--- src/rtl/pipe_pkg.sv ---
// Shared pipeline-boundary types: skid FSM states, EXE->MEM payload layout and
// small helpers used by the stage registers.
package pipe_pkg;

  localparam int PIPE_DATA_W = 32;
  localparam int PIPE_DEST_W = 4;

  typedef enum logic [1:0] {
    EMPTY = 2'd0,
    BUSY  = 2'd1,
    FULL  = 2'd2
  } skid_state_t;

  typedef struct packed {
    logic                   wb_en;
    logic                   mem_r_en;
    logic                   mem_w_en;
    logic [PIPE_DEST_W-1:0] dest;
    logic [PIPE_DATA_W-1:0] alu_res;
    logic [PIPE_DATA_W-1:0] val_rm;
  } exe_mem_payload_t;

  // Three enable bits, the destination tag, ALU result and store data.
  function automatic int payload_w(input int dest_w, input int data_w);
    return 3 + dest_w + 2 * data_w;
  endfunction

  function automatic logic [1:0] occ_of(input skid_state_t s);
    case (s)
      EMPTY:   return 2'd0;
      BUSY:    return 2'd1;
      FULL:    return 2'd2;
      default: return 2'd0;
    endcase
  endfunction

endpackage

--- src/rtl/pipe_payload_reg.sv ---
// Load-enabled payload register with asynchronous active-high clear; one
// instance per skid entry.
module pipe_payload_reg #(
  parameter int W = 8
) (
  input  logic         clk,
  input  logic         rst,
  input  logic         ld,
  input  logic [W-1:0] d,
  output logic [W-1:0] q
);

  always_ff @(posedge clk or posedge rst) begin
    if (rst) begin
      q <= '0;
    end else if (ld) begin
      q <= d;
    end
  end

endmodule

--- src/rtl/exe_mem_skid_reg.sv ---
// EXE->MEM boundary register with valid/ready handshake and a 2-entry skid so
// that in_ready never depends combinationally on out_ready.
//
// state | meaning
// EMPTY | no beat held, outputs show stale main entry
// BUSY  | one beat in main entry, presented to MEM
// FULL  | main presented, skid holds the next beat, upstream stalled
module exe_mem_skid_reg
  import pipe_pkg::*;
#(
  parameter int DATA_W    = 32,
  parameter int DEST_W    = 4,
  parameter int GATE_CTRL = 1
) (
  input  logic              clk,
  input  logic              rst,
  input  logic              freeze,
  input  logic              flush,
  input  logic              in_valid,
  output logic              in_ready,
  input  logic              wb_en_in,
  input  logic              mem_r_en_in,
  input  logic              mem_w_en_in,
  input  logic [DEST_W-1:0] dest_in,
  input  logic [DATA_W-1:0] alu_res_in,
  input  logic [DATA_W-1:0] val_rm_in,
  output logic              out_valid,
  input  logic              out_ready,
  output logic              wb_en_out,
  output logic              mem_r_en_out,
  output logic              mem_w_en_out,
  output logic [DEST_W-1:0] dest_out,
  output logic [DATA_W-1:0] alu_res_out,
  output logic [DATA_W-1:0] val_rm_out,
  output logic [1:0]        occupancy
);

  localparam int PW = payload_w(DEST_W, DATA_W);

  skid_state_t state_q, state_d;

  logic [PW-1:0] in_pl;
  logic [PW-1:0] main_d;
  logic [PW-1:0] main_q;
  logic [PW-1:0] skid_q;

  logic acc;
  logic tak;
  logic ld_main;
  logic ld_skid;
  logic main_from_skid;

  logic wb_en_q;
  logic mem_r_en_q;
  logic mem_w_en_q;
  logic en_gate;

  assign in_pl = {wb_en_in, mem_r_en_in, mem_w_en_in, dest_in, alu_res_in, val_rm_in};

  // Handshake terms come only from registered state, freeze and rst.
  assign in_ready  = ~rst & ~freeze & (state_q != FULL);
  assign out_valid = (state_q != EMPTY) & ~freeze;
  assign acc       = in_valid & in_ready;
  assign tak       = out_valid & out_ready;

  always_ff @(posedge clk or posedge rst) begin
    if (rst) begin
      state_q <= EMPTY;
    end else begin
      state_q <= state_d;
    end
  end

  // Flush wins over everything; entry contents are left as they were.
  always_comb begin
    state_d        = state_q;
    ld_main        = 1'b0;
    ld_skid        = 1'b0;
    main_from_skid = 1'b0;
    if (flush) begin
      state_d = EMPTY;
    end else begin
      case (state_q)
        EMPTY: begin
          if (acc) begin
            ld_main = 1'b1;
            state_d = BUSY;
          end
        end
        BUSY: begin
          if (acc && tak) begin
            ld_main = 1'b1;
          end else if (acc) begin
            ld_skid = 1'b1;
            state_d = FULL;
          end else if (tak) begin
            state_d = EMPTY;
          end
        end
        FULL: begin
          if (tak) begin
            ld_main        = 1'b1;
            main_from_skid = 1'b1;
            state_d        = BUSY;
          end
        end
        default: begin
          state_d = EMPTY;
        end
      endcase
    end
  end

  assign main_d = main_from_skid ? skid_q : in_pl;

  pipe_payload_reg #(.W(PW)) u_main (
    .clk (clk),
    .rst (rst),
    .ld  (ld_main),
    .d   (main_d),
    .q   (main_q)
  );

  pipe_payload_reg #(.W(PW)) u_skid (
    .clk (clk),
    .rst (rst),
    .ld  (ld_skid),
    .d   (in_pl),
    .q   (skid_q)
  );

  assign {wb_en_q, mem_r_en_q, mem_w_en_q, dest_out, alu_res_out, val_rm_out} = main_q;

  // Only the side-effecting enables are masked; data fields stay visible.
  assign en_gate      = (GATE_CTRL != 0) ? out_valid : 1'b1;
  assign wb_en_out    = wb_en_q & en_gate;
  assign mem_r_en_out = mem_r_en_q & en_gate;
  assign mem_w_en_out = mem_w_en_q & en_gate;

  assign occupancy = occ_of(state_q);

endmodule
--- config.mk ---
export PLATFORM = ihp-sg13g2
export DESIGN_NAME = exe_mem_skid_reg
export DESIGN_NICKNAME = d
export VERILOG_FILES = /design/src/rtl/pipe_pkg.sv /design/src/rtl/pipe_payload_reg.sv /design/src/rtl/exe_mem_skid_reg.sv
export SDC_FILE = /design/constraint.sdc
export NUM_CORES = 1
export LEC_CHECK = 0
export BUFFER_PORTS_ARGS = -buffer_cell sg13g2_buf_2
export CELL_PAD_IN_SITES_DETAIL_PLACEMENT = 2
export CELL_PAD_IN_SITES_GLOBAL_PLACEMENT = 2
export CORE_ASPECT_RATIO = 0.7
export CORE_MARGIN = 20
export CORE_UTILIZATION = 42
export CTS_BUF_LIST = sg13g2_buf_4 sg13g2_buf_8
export CTS_CLUSTER_DIAMETER = 60
export DETAILED_ROUTE_END_ITERATION = 16
export GPL_TIMING_DRIVEN = 0
export HOLD_SLACK_MARGIN = 0.12
export PLACE_DENSITY_LB_ADDON = 0.1
export SLEW_MARGIN = 15
export SYNTH_ARGS = -nofsm -noshare
export SYNTH_HDL_FRONTEND = slang
export SYNTH_HIERARCHICAL = 1
export SYNTH_SLANG_ARGS = --single-unit
--- constraint.sdc ---
create_clock -name clk -period 2.1 [get_ports clk]
set_clock_uncertainty 0.2 [all_clocks]
set_input_delay 0.105 -clock clk [delete_from_list [all_inputs] [get_ports clk]]
set_output_delay 0.105 -clock clk [all_outputs]
set_load 0.005 [all_outputs]
# Word-level counts from Yosys, hierarchy flattened
# Index checks and enable logic that the tools add are counted.
# classes
n_addsub	0
n_mul	0
n_div	0
n_lt_le_gt_ge	0
n_eq_ne	7
shift	0
muxes	19
n_bitwise	10
reduce_logical	4
# ops
op	count
71-bit 2-to-1 mux	1
2-bit 2-to-1 mux	6
1-bit 2-to-1 mux	9
3-bit inequality test, second input constant	3
1-bit bitwise AND	8
2-bit case mux with 3 select lines	1
4-bit inequality test, second input constant	1
2-bit case mux with 2 select lines	1
4-bit AND reduction	1
1-bit case mux with 3 select lines	1
2-bit by 1-bit equality test with 1-bit output, second input constant	1
2-bit equality test, second input constant	1
2-bit logical NOT	1
2-bit inequality test, second input constant	1
1-bit inverter	2
2-bit nonzero test	1
1-bit logical AND	1
# word_totals
reg_bits	144
latch_bits	0
ram_bits	0
romBits	0
output_inout_bits	75
word_cells	43
mem_count	0

# Depth between registers and ports, before layout
# Gate-level depths: netlist of run 1.
# depth
word_depth	8
depth_mapped	8
mapped_depth_nobuf	6

# Modules after synthesis
# The synthesis of run 1 kept the hierarchy.
# by_module_without_submodules
mod	n_inst	cells_per_inst	area_per_inst_um2	seq_area_each_um2
pipe_payload_reg	2	151	5136.6	3478.2
exe_mem_skid_reg	1	110	1997.6	98.0

# Least setup slack after synthesis of run 1
# No wires, ideal clock.
# synth_timing
kind	reg-to-reg
from	register state_q[0]
to	register u_skid.q[0]
setup_time_ns	0.122
arrival_ns	1.127
slack_ns	0.651
path_stages_with_launch	7
synth_period_minus_slack_ns	1.449
path_cell_list	dfrbpq_1 > nor2b_1 > nand2b_1 > nor4_1 > buf_16 > buf_16 > mux2_1
# synth_between
elab_chain_len	7
word_cells_on_any_way	12
classes_between	2 x eq/ne; 4 x mux; 4 x bitwise; 2 x reduce/logical
# synth_lines
element	line_no	source
start, declared	exe_mem_skid_reg.sv:40	skid_state_t state_q, state_d;
start signal, assigned	exe_mem_skid_reg.sv:70	state_q <= state_d;
2-bit inequality test or 2-bit nonzero test (tied branches)	exe_mem_skid_reg.sv:61, exe_mem_skid_reg.sv:62	
1-bit bitwise AND, on equally long branches	exe_mem_skid_reg.sv:61, exe_mem_skid_reg.sv:62	
1-bit bitwise AND, on equally long branches	exe_mem_skid_reg.sv:63, exe_mem_skid_reg.sv:64	
1-bit 2-to-1 mux or 1-bit logical AND (tied branches)	exe_mem_skid_reg.sv:93, exe_mem_skid_reg.sv:91	
1-bit 2-to-1 mux	exe_mem_skid_reg.sv:91	if (acc && tak) begin
1-bit 2-to-1 mux *	exe_mem_skid_reg.sv:83	case (state_q)
1-bit 2-to-1 mux *	exe_mem_skid_reg.sv:80	if (flush) begin
named net ld_skid	exe_mem_skid_reg.sv:50	logic ld_skid;
end signal, assigned	pipe_payload_reg.sv:15	q <= '0;
end signal, assigned	pipe_payload_reg.sv:17	q <= d;
end, declared	pipe_payload_reg.sv:10	output logic [W-1:0] q
# Mark *: on every way through the listed nets, which the timed path passes. The rest lies on a longest branch.
# A chain may end at the register's enable or synchronous reset.

# Worst setup path after layout of run 1
# layout_timing
from	input port rst
to	register u_skid.q[62]
# layout_between
elab_chain_len	8
word_cells_on_any_way	9
classes_between	4 x mux; 4 x bitwise; 1 x reduce/logical
# layout_lines
element	line_no	source
start, declared	exe_mem_skid_reg.sv:16	input logic rst,
1-bit inverter *	exe_mem_skid_reg.sv:61	assign in_ready = ~rst & ~freeze & (state_q != FULL);
1-bit bitwise AND * (2 in series)	exe_mem_skid_reg.sv:61	
1-bit bitwise AND *	exe_mem_skid_reg.sv:63	assign acc = in_valid & in_ready;
1-bit 2-to-1 mux or 1-bit logical AND (tied branches)	exe_mem_skid_reg.sv:93, exe_mem_skid_reg.sv:91	
1-bit 2-to-1 mux *	exe_mem_skid_reg.sv:91	
1-bit 2-to-1 mux *	exe_mem_skid_reg.sv:83	
1-bit 2-to-1 mux *	exe_mem_skid_reg.sv:80	
named net ld_skid	exe_mem_skid_reg.sv:50	
# Marks and branches as above.

==> out/results.txt, run 1 <==
Outcome - finished, violations left
Failing checks - max-fanout violations
Syn_nets - 489
Vias in the first global route - 5346
Final Non-Filler Cells - 763
Final setup viols - 0
Crit path kind - input pin to flop
Register area - 7050 um2
CTS tree - built
Initial antenna violation count - 0
Class of the tightest hold or removal check - flop to flop
Max-fanout violation count - 1
First-pass GRT wire length - 42400 um
Detailed Route WL - 28000 um
Register bit total from synthesis - 144
Share of layout cells above drive strength 1 - 30.4%
Ports - 152
RePlAce Congestion - 0.526
Metal4 routed WL - 77 um
Most frequent cells in the layout - 210 x mux2_1, 151 x buf_2, 144 x dfrbpq_1, 88 x dlygate4sd3_1, 50 x buf_8
Sequential area share after synthesis - 57.5%
Inst Count DP - 610
Core Area - 28500 um2
Worst setup startpoint - rst
Min Clock Period, post-route - 1.87 ns
Critical Path End Type - flop
FF-to-FF End - u_skid/q[62]$_DFFE_PP0P_
WP data arrival - 1.85 ns
Max cap viols - 0
Worst r2r src - state_q[0]$_DFFE_PP0P_
Measured slew at the worst slew-check pin - 0.297 ns
Tcrit/Tclk final - 88.9%
Buffers on Ports - 151
Multi-input gate area - 4110 um2
Grt total ovfl - 0
DRC - 0
Post-route ant nets - 0
Power Dens Cells - 474 nW/um2
Drt first pass iters - 4
Nets - 826
Synth area leader - dfrbpq_1
Largest net degree at the start of global routing - 17
Unrepaired setup endpoints after global routing - no
Via count - 4530
HPWL Detailed - 19500 um
R2r setup slk - 0.26 ns
# H-tree levels - 5
Clock transition at the registers of the reported paths - 0.03 ns
WHS - 0.115 ns
Area after DPL - 14000 um2
Metal2 wire length - 16000 um
Wire per inst - 36.8 um
Commonest non-fill, non-tap cell in the layout - mux2_1
Worst-Skew Late Latency - 0.31 ns
Critical Path Source Type - input pin
F_max - 536 MHz
Root Driver - buf_8
Initial core utilization - 43.0%
Cells after synthesis - 412
Slowest CP cell - dlygate4sd3_1
Total GRT Usage - 8.51%
Area grow syn2layout - 35.9%
WP data required - 2.08 ns
FF-to-FF path depth - 7
Worst Setup EP - u_skid/q[62]$_DFFE_PP0P_
CP cell instances - dlygate4sd3_1, buf_2, nand2b_1, nand2b_1, nor4_2, buf_16, buf_16, mux2_1, dlygate4sd3_1
# rows - 37
Netlist cell types - 21
# diodes - 0
Die Ht - 183 um
Die area - 44700 um2
Initial drt markers - 128
Tap Cells - 0
Metal3 WL post-DR - 11900 um
Worst-path fanout max - 8
Final hold vios - 0
Slew Limit Headroom - 88.2%
Synth top area cells - dfrbpq_1 57%, mux2_1 31%, buf_16 8.5%
Die width - 244 um
Final slew viol count - 0
Pwr Total - 0.00790 W
Synth warn - 5
Via density - 5.94
Avg Cell Area, Syn - 29.8 um2
Leakage - 903 nW
Slowest stage delay, CP - 0.38 ns
Mapped cell area - 12300 um2
Top cell type's share of synthesized area - 57.5%
Finished layout cell area - 16700 um2
FILL cells - 1471
Sink Count - 144
CTS max path bufs - 3
TritonCTS buffer count - 49
Peak VDD IR - 6.37 mV
## cell type report
| cell class | count | area share (%) |
|---|---|---|
| sequential | 144 | 42.3 |
| multi-input combinational | 236 | 24.6 |
| timing repair buffer | 286 | 18.9 |
| clock buffer | 49 | 6.93 |
| buffer | 24 | 6.40 |
| clock inverter | 16 | 0.522 |
| inverter | 8 | 0.326 |
## synth_stat cells
| cell | number |
|---|---|
| xnor2_1 | 1 |
| mux2_1 | 210 |
| dfrbpq_1 | 144 |
| a21oi_1 | 3 |
| and2_1 | 3 |
| nand3_1 | 2 |
| nor3_1 | 1 |
| buf_8 | 1 |
| a22oi_1 | 1 |
| inv_4 | 2 |
| nor2b_1 | 2 |
| a221oi_1 | 1 |
| nor2_2 | 1 |
| buf_16 | 23 |
| nand2b_1 | 3 |
| o21ai_1 | 2 |
| nand2_2 | 1 |
| inv_1 | 6 |
| nand2_1 | 1 |
| mux2_2 | 3 |
| nor4_1 | 1 |
## flip-flops by register name, summed over array words and instances, names as in the netlist
register,flops
u_main/q,71
state_q,2
u_skid/q,71
## worst max-delay path: cells and delay by family
kind | cells | cell delay [ns]
buffers and inverters | 5 | 1.07
multiplexers | 1 | 0.15
AND/OR/NAND/NOR | 3 | 0.52
## cell families (layout without fill, tap and decap cells)
logic type	after synthesis	in the layout	share of synthesized area, %
flops	144	144	57.5
compound gates	7	7	0.576
mux	213	213	31.5
simple gates	15	15	1.14
buf+inv	32	383	9.14
xor+xnor	1	1	0.118
## worst min path at each step
stage | from | end | slack [ns] | cells past startpoint
after floorplan | flush | state_q[0]$_DFFE_PP0P_ | -0.04 | 1
after detailed placement | flush | state_q[0]$_DFFE_PP0P_ | 0.06 | 2
after global placement | flush | state_q[0]$_DFFE_PP0P_ | 0.06 | 2
after global routing | u_skid/q[38]$_DFFE_PP0P_ | u_skid/q[38]$_DFFE_PP0P_ | 0.13 | 1
after CTS | u_skid/q[51]$_DFFE_PP0P_ | u_skid/q[51]$_DFFE_PP0P_ | 0.12 | 1
final | u_main/q[22]$_DFFE_PP0P_ | u_main/q[22]$_DFFE_PP0P_ | 0.12 | 1
## layer usage
layer	GRT usage, %	share of wire [%]
Metal2	21.7	57
Metal4	0	0.27
Metal3	13.2	43
Metal5	0	0
## metrics by stage
step	TNS [ns]	util, %	setup WS, ns
2_1_floorplan	0	-	0.349
3_3_place_gp	-58.22	47.8	-0.444
3_5_place_dp	0	49.0	0.165
4_1_cts	0	58.4	0.104
5_1_grt	0	58.4	0.142
6_report	0	58.4	0.233
## report_power, final
| group | internal, W | total, W | switching [W] |
|---|---|---|---|
| clock network | 0.00173 | 0.00265 | 0.000925 |
| logic | 0.000550 | 0.000843 | 0.000293 |
| registers | 0.00425 | 0.00441 | 0.000151 |
| total | 0.00653 | 0.00790 | 0.00137 |
## timing repair
action | 4_1_cts | 5_1_grt
hold endpoints to repair | 146 | 0
setup buffers | 0 | 0
setup endpoints to repair | 0 | 1
hold buffers | 88 | 0
resized for setup | 0 | 1
Power figures use the tool's default switching activity.
==> run 2, diff against run 1 <==
--- a/config.mk
+++ b/config.mk
@@ -6,18 +6,16 @@
 export NUM_CORES = 1
 export LEC_CHECK = 0
 export BUFFER_PORTS_ARGS = -buffer_cell sg13g2_buf_2
-export CELL_PAD_IN_SITES_DETAIL_PLACEMENT = 2
-export CELL_PAD_IN_SITES_GLOBAL_PLACEMENT = 2
 export CORE_ASPECT_RATIO = 0.7
 export CORE_MARGIN = 20
-export CORE_UTILIZATION = 42
+export CORE_UTILIZATION = 55
 export CTS_BUF_LIST = sg13g2_buf_4 sg13g2_buf_8
 export CTS_CLUSTER_DIAMETER = 60
 export DETAILED_ROUTE_END_ITERATION = 16
 export GPL_TIMING_DRIVEN = 0
-export HOLD_SLACK_MARGIN = 0.12
-export PLACE_DENSITY_LB_ADDON = 0.1
-export SLEW_MARGIN = 15
+export HOLD_SLACK_MARGIN = 0.05
+export PLACE_DENSITY = 0.82
+export SLEW_MARGIN = 20
 export SYNTH_ARGS = -nofsm -noshare
 export SYNTH_HDL_FRONTEND = slang
 export SYNTH_HIERARCHICAL = 1
==> run 2 against run 1 <==
Largest cell class unchanged. The flow still finishes with violations (max-fanout violations). Highest routed layer unchanged. Critical endpoint is now u_skid/q[16]$_DFFE_PP0P_. Critical path depth stayed put. Non-clock buffer count fell by 14. Worst hold slack got worse by 0.019 ns.
==> out/results.txt, run 2 (synthesized netlist as in run 1, its figures left out) <==
Tap Cells - 0 (unchanged)
# rows - 32 (-14%)
Layout Utilization - 76.4% (+18 points)
Tcrit/Tclk final - 93.3% (+4.4 points)
Ports - 152 (unchanged)
DRC - 0 (unchanged)
Top Registers - u_main/q x71, u_skid/q x71, state_q x2
F_max - 510 MHz (-4.8%)
Outcome - finished, violations left
Metal3 usage - 14.9% (+1.7 points)
Inst Count DP - 608 (-0.33%)
Clock transition at the registers of the reported paths - 0.03 ns (about the same)
CTS max path bufs - 3 (unchanged)
Max cap viols - 0 (unchanged)
Critical Path End Type - flop
Metal4 Use GR - 0.279% (+0.28 points)
Die width - 219 um (-11%)
Finished layout cell area - 16500 um2 (-1.3%)
Final slew viol count - 0 (unchanged)
Worst-path fanout max - 8 (unchanged)
Root Driver - buf_8
Min Clock Period, post-route - 1.96 ns (+0.0932 ns)
Post-route ant nets - 0 (unchanged)
Metal2 wire length - 13800 um (-14%)
Worst-Skew Late Latency - 0.30 ns (about the same)
RePlAce Congestion - 0.561 (+6.6%)
Area grow syn2layout - 34.1%
Metal4 routed WL - 437 um (+470%)
Drt first pass iters - 4 (unchanged)
Vias in the first global route - 5056 (-5.4%)
Final setup viols - 0 (unchanged)
Peak VDD IR - 10.4 mV (+63%)
Share of layout cells above drive strength 1 - 30.8% (+0.43 points)
WP data arrival - 1.94 ns (+0.09 ns)
Slowest stage delay, CP - 0.36 ns (-0.02 ns)
Area after DPL - 14000 um2 (-0.10%)
Final hold vios - 0 (unchanged)
Initial drt markers - 174 (+36%)
CTS tree - built
Commonest non-fill, non-tap cell in the layout - mux2_1
Post-CTS Setup Bufs - 0 (unchanged)
Grt total ovfl - 0 (unchanged)
Via count - 4549 (+0.42%)
Via density - 6.07 (+2.3%)
CP cell instances - dlygate4sd3_1, buf_2, nand2b_1, nand2b_1, nor4_1, buf_16, buf_16, buf_1, mux2_1
WP data required - 2.08 ns (about the same)
Sink Count - 144 (unchanged)
Buffers on Ports - 151 (unchanged)
Nets - 812 (-1.7%)
Max-fanout violation count - 1 (unchanged)
Class of the tightest hold or removal check - input pin to flop
HPWL Detailed - 17700 um (-9.2%)
Most Crowded Layer GR - Metal2
Worst slack, placed - 0.174 ns (+0.00904 ns)
# resized after CTS - 0 (unchanged)
Critical Path Source Type - input pin
Failing checks - max-fanout violations
Metal2 usage - 24.4% (+2.6 points)
Crit path kind - input pin to flop
# diodes - 0 (unchanged)
TritonCTS buffer count - 49 (unchanged)
Total GRT Usage - 9.57% (+1.1 points)
Final Non-Filler Cells - 749 (-1.8%)
Initial antenna violation count - 0 (unchanged)
Detailed Route WL - 25500 um (-9.0%)
Pwr Total - 0.00785 W (-0.66%)
Final worst slack - 0.140 ns (-0.0932 ns)
Measured slew at the worst slew-check pin - 0.400 ns (+0.103 ns)
Die Ht - 165 um (-9.9%)
Unrepaired setup endpoints after global routing - no
Wire per inst - 34.1 um (-7.3%)
Power Dens Cells - 477 nW/um2 (+0.67%)
Initial core utilization - 57.0% (+14 points)
Largest net degree at the start of global routing - 17 (unchanged)
First-pass GRT wire length - 38700 um (-8.7%)
# H-tree levels - 5 (unchanged)
Metal3 WL post-DR - 11200 um (-5.8%)
Core Area - 21500 um2 (-25%)
Slowest CP cell - dlygate4sd3_1
Most frequent cells in the layout - 210 x mux2_1, 151 x buf_2, 144 x dfrbpq_1, 76 x dlygate4sd3_1, 50 x buf_8
Slew Limit Headroom - 84.0% (-4.1 points)
Die area - 36100 um2 (-19%)
Leakage - 503 nW (-44%)
[run 2: changes by cell type in the layout (fill, tap and decap cells not counted)]
| cell | delta |
|---|---|
| buf_1 | -2 |
| dlygate4sd3_1 | -12 |
| nor4_1 | +1 |
| nor4_2 | -1 |
[run 2: worst max-delay path, delay by kind of cell]
kind	cells	cell delay, ns
buffers and inverters	5	0.97
multiplexers	1	0.23
AND/OR/NAND/NOR	3	0.63
[run 2: final timing paths]
| check | start | end | slack, ns | cells after the start |
|---|---|---|---|---|
| worst min-delay path | freeze | u_skid/q[32]$_DFFE_PP0P_ | 0.1 | 4 |
| worst max-delay path | rst | u_skid/q[16]$_DFFE_PP0P_ | 0.14 | 9 |
| worst min register to register | u_main/q[19]$_DFFE_PP0P_ | u_main/q[19]$_DFFE_PP0P_ | 0.11 | 1 |
| worst max register to register | state_q[0]$_DFFE_PP0P_ | u_skid/q[16]$_DFFE_PP0P_ | 0.16 | 7 |
| min in group asynchronous | rst | state_q[1]$_DFFE_PP0P_ | 0.25 | 3 |
| max in group asynchronous | rst | u_main/q[0]$_DFFE_PP0P_ | 0.64 | 6 |
[run 2: cell type report]
| class | instances | area, um2 |
|---|---|---|
| Timing Repair Buffer | 272 | 2940 |
| Clock buffer | 49 | 1160 |
| Inverter | 8 | 54.4 |
| Fill cell | 752 | 5090 |
| Multi-Input combinational cell | 236 | 4100 |
| Sequential cell | 144 | 7050 |
| Clock inverter | 16 | 87.1 |
| Buffer | 24 | 1070 |
[run 2: per-layer routing]
layer | vias to the layer above | share of wire, %
Metal1 | 2258 | -
Metal2 | 2216 | 54
Metal3 | 75 | 44
Metal4 | 0 | 1.7
Metal5 | - | 0
[run 2: per-stage QoR]
| stage | hold slack, ns | setup TNS, ns |
|---|---|---|
| 2_1_floorplan | -0.0423 | 0 |
| 6_report | 0.0964 | 0 |
| 3_5_place_dp | 0.0620 | 0 |
| 5_1_grt | 0.0794 | 0 |
| 3_3_place_gp | 0.0515 | -41.91 |
| 4_1_cts | 0.0794 | 0 |
[run 2: report_power, final]
part	switching, W	total, W	internal (W)
Sequential	0.000157	0.00441	0.00425
Combinational	0.000283	0.000803	0.000520
Clock	0.000907	0.00264	0.00173
[run 2: what timing repair did]
item / 4_1_cts / 5_1_grt
setup endpoints to repair: 0 / 0
hold buffers: 76 / 0
hold endpoints to repair: 146 / 0
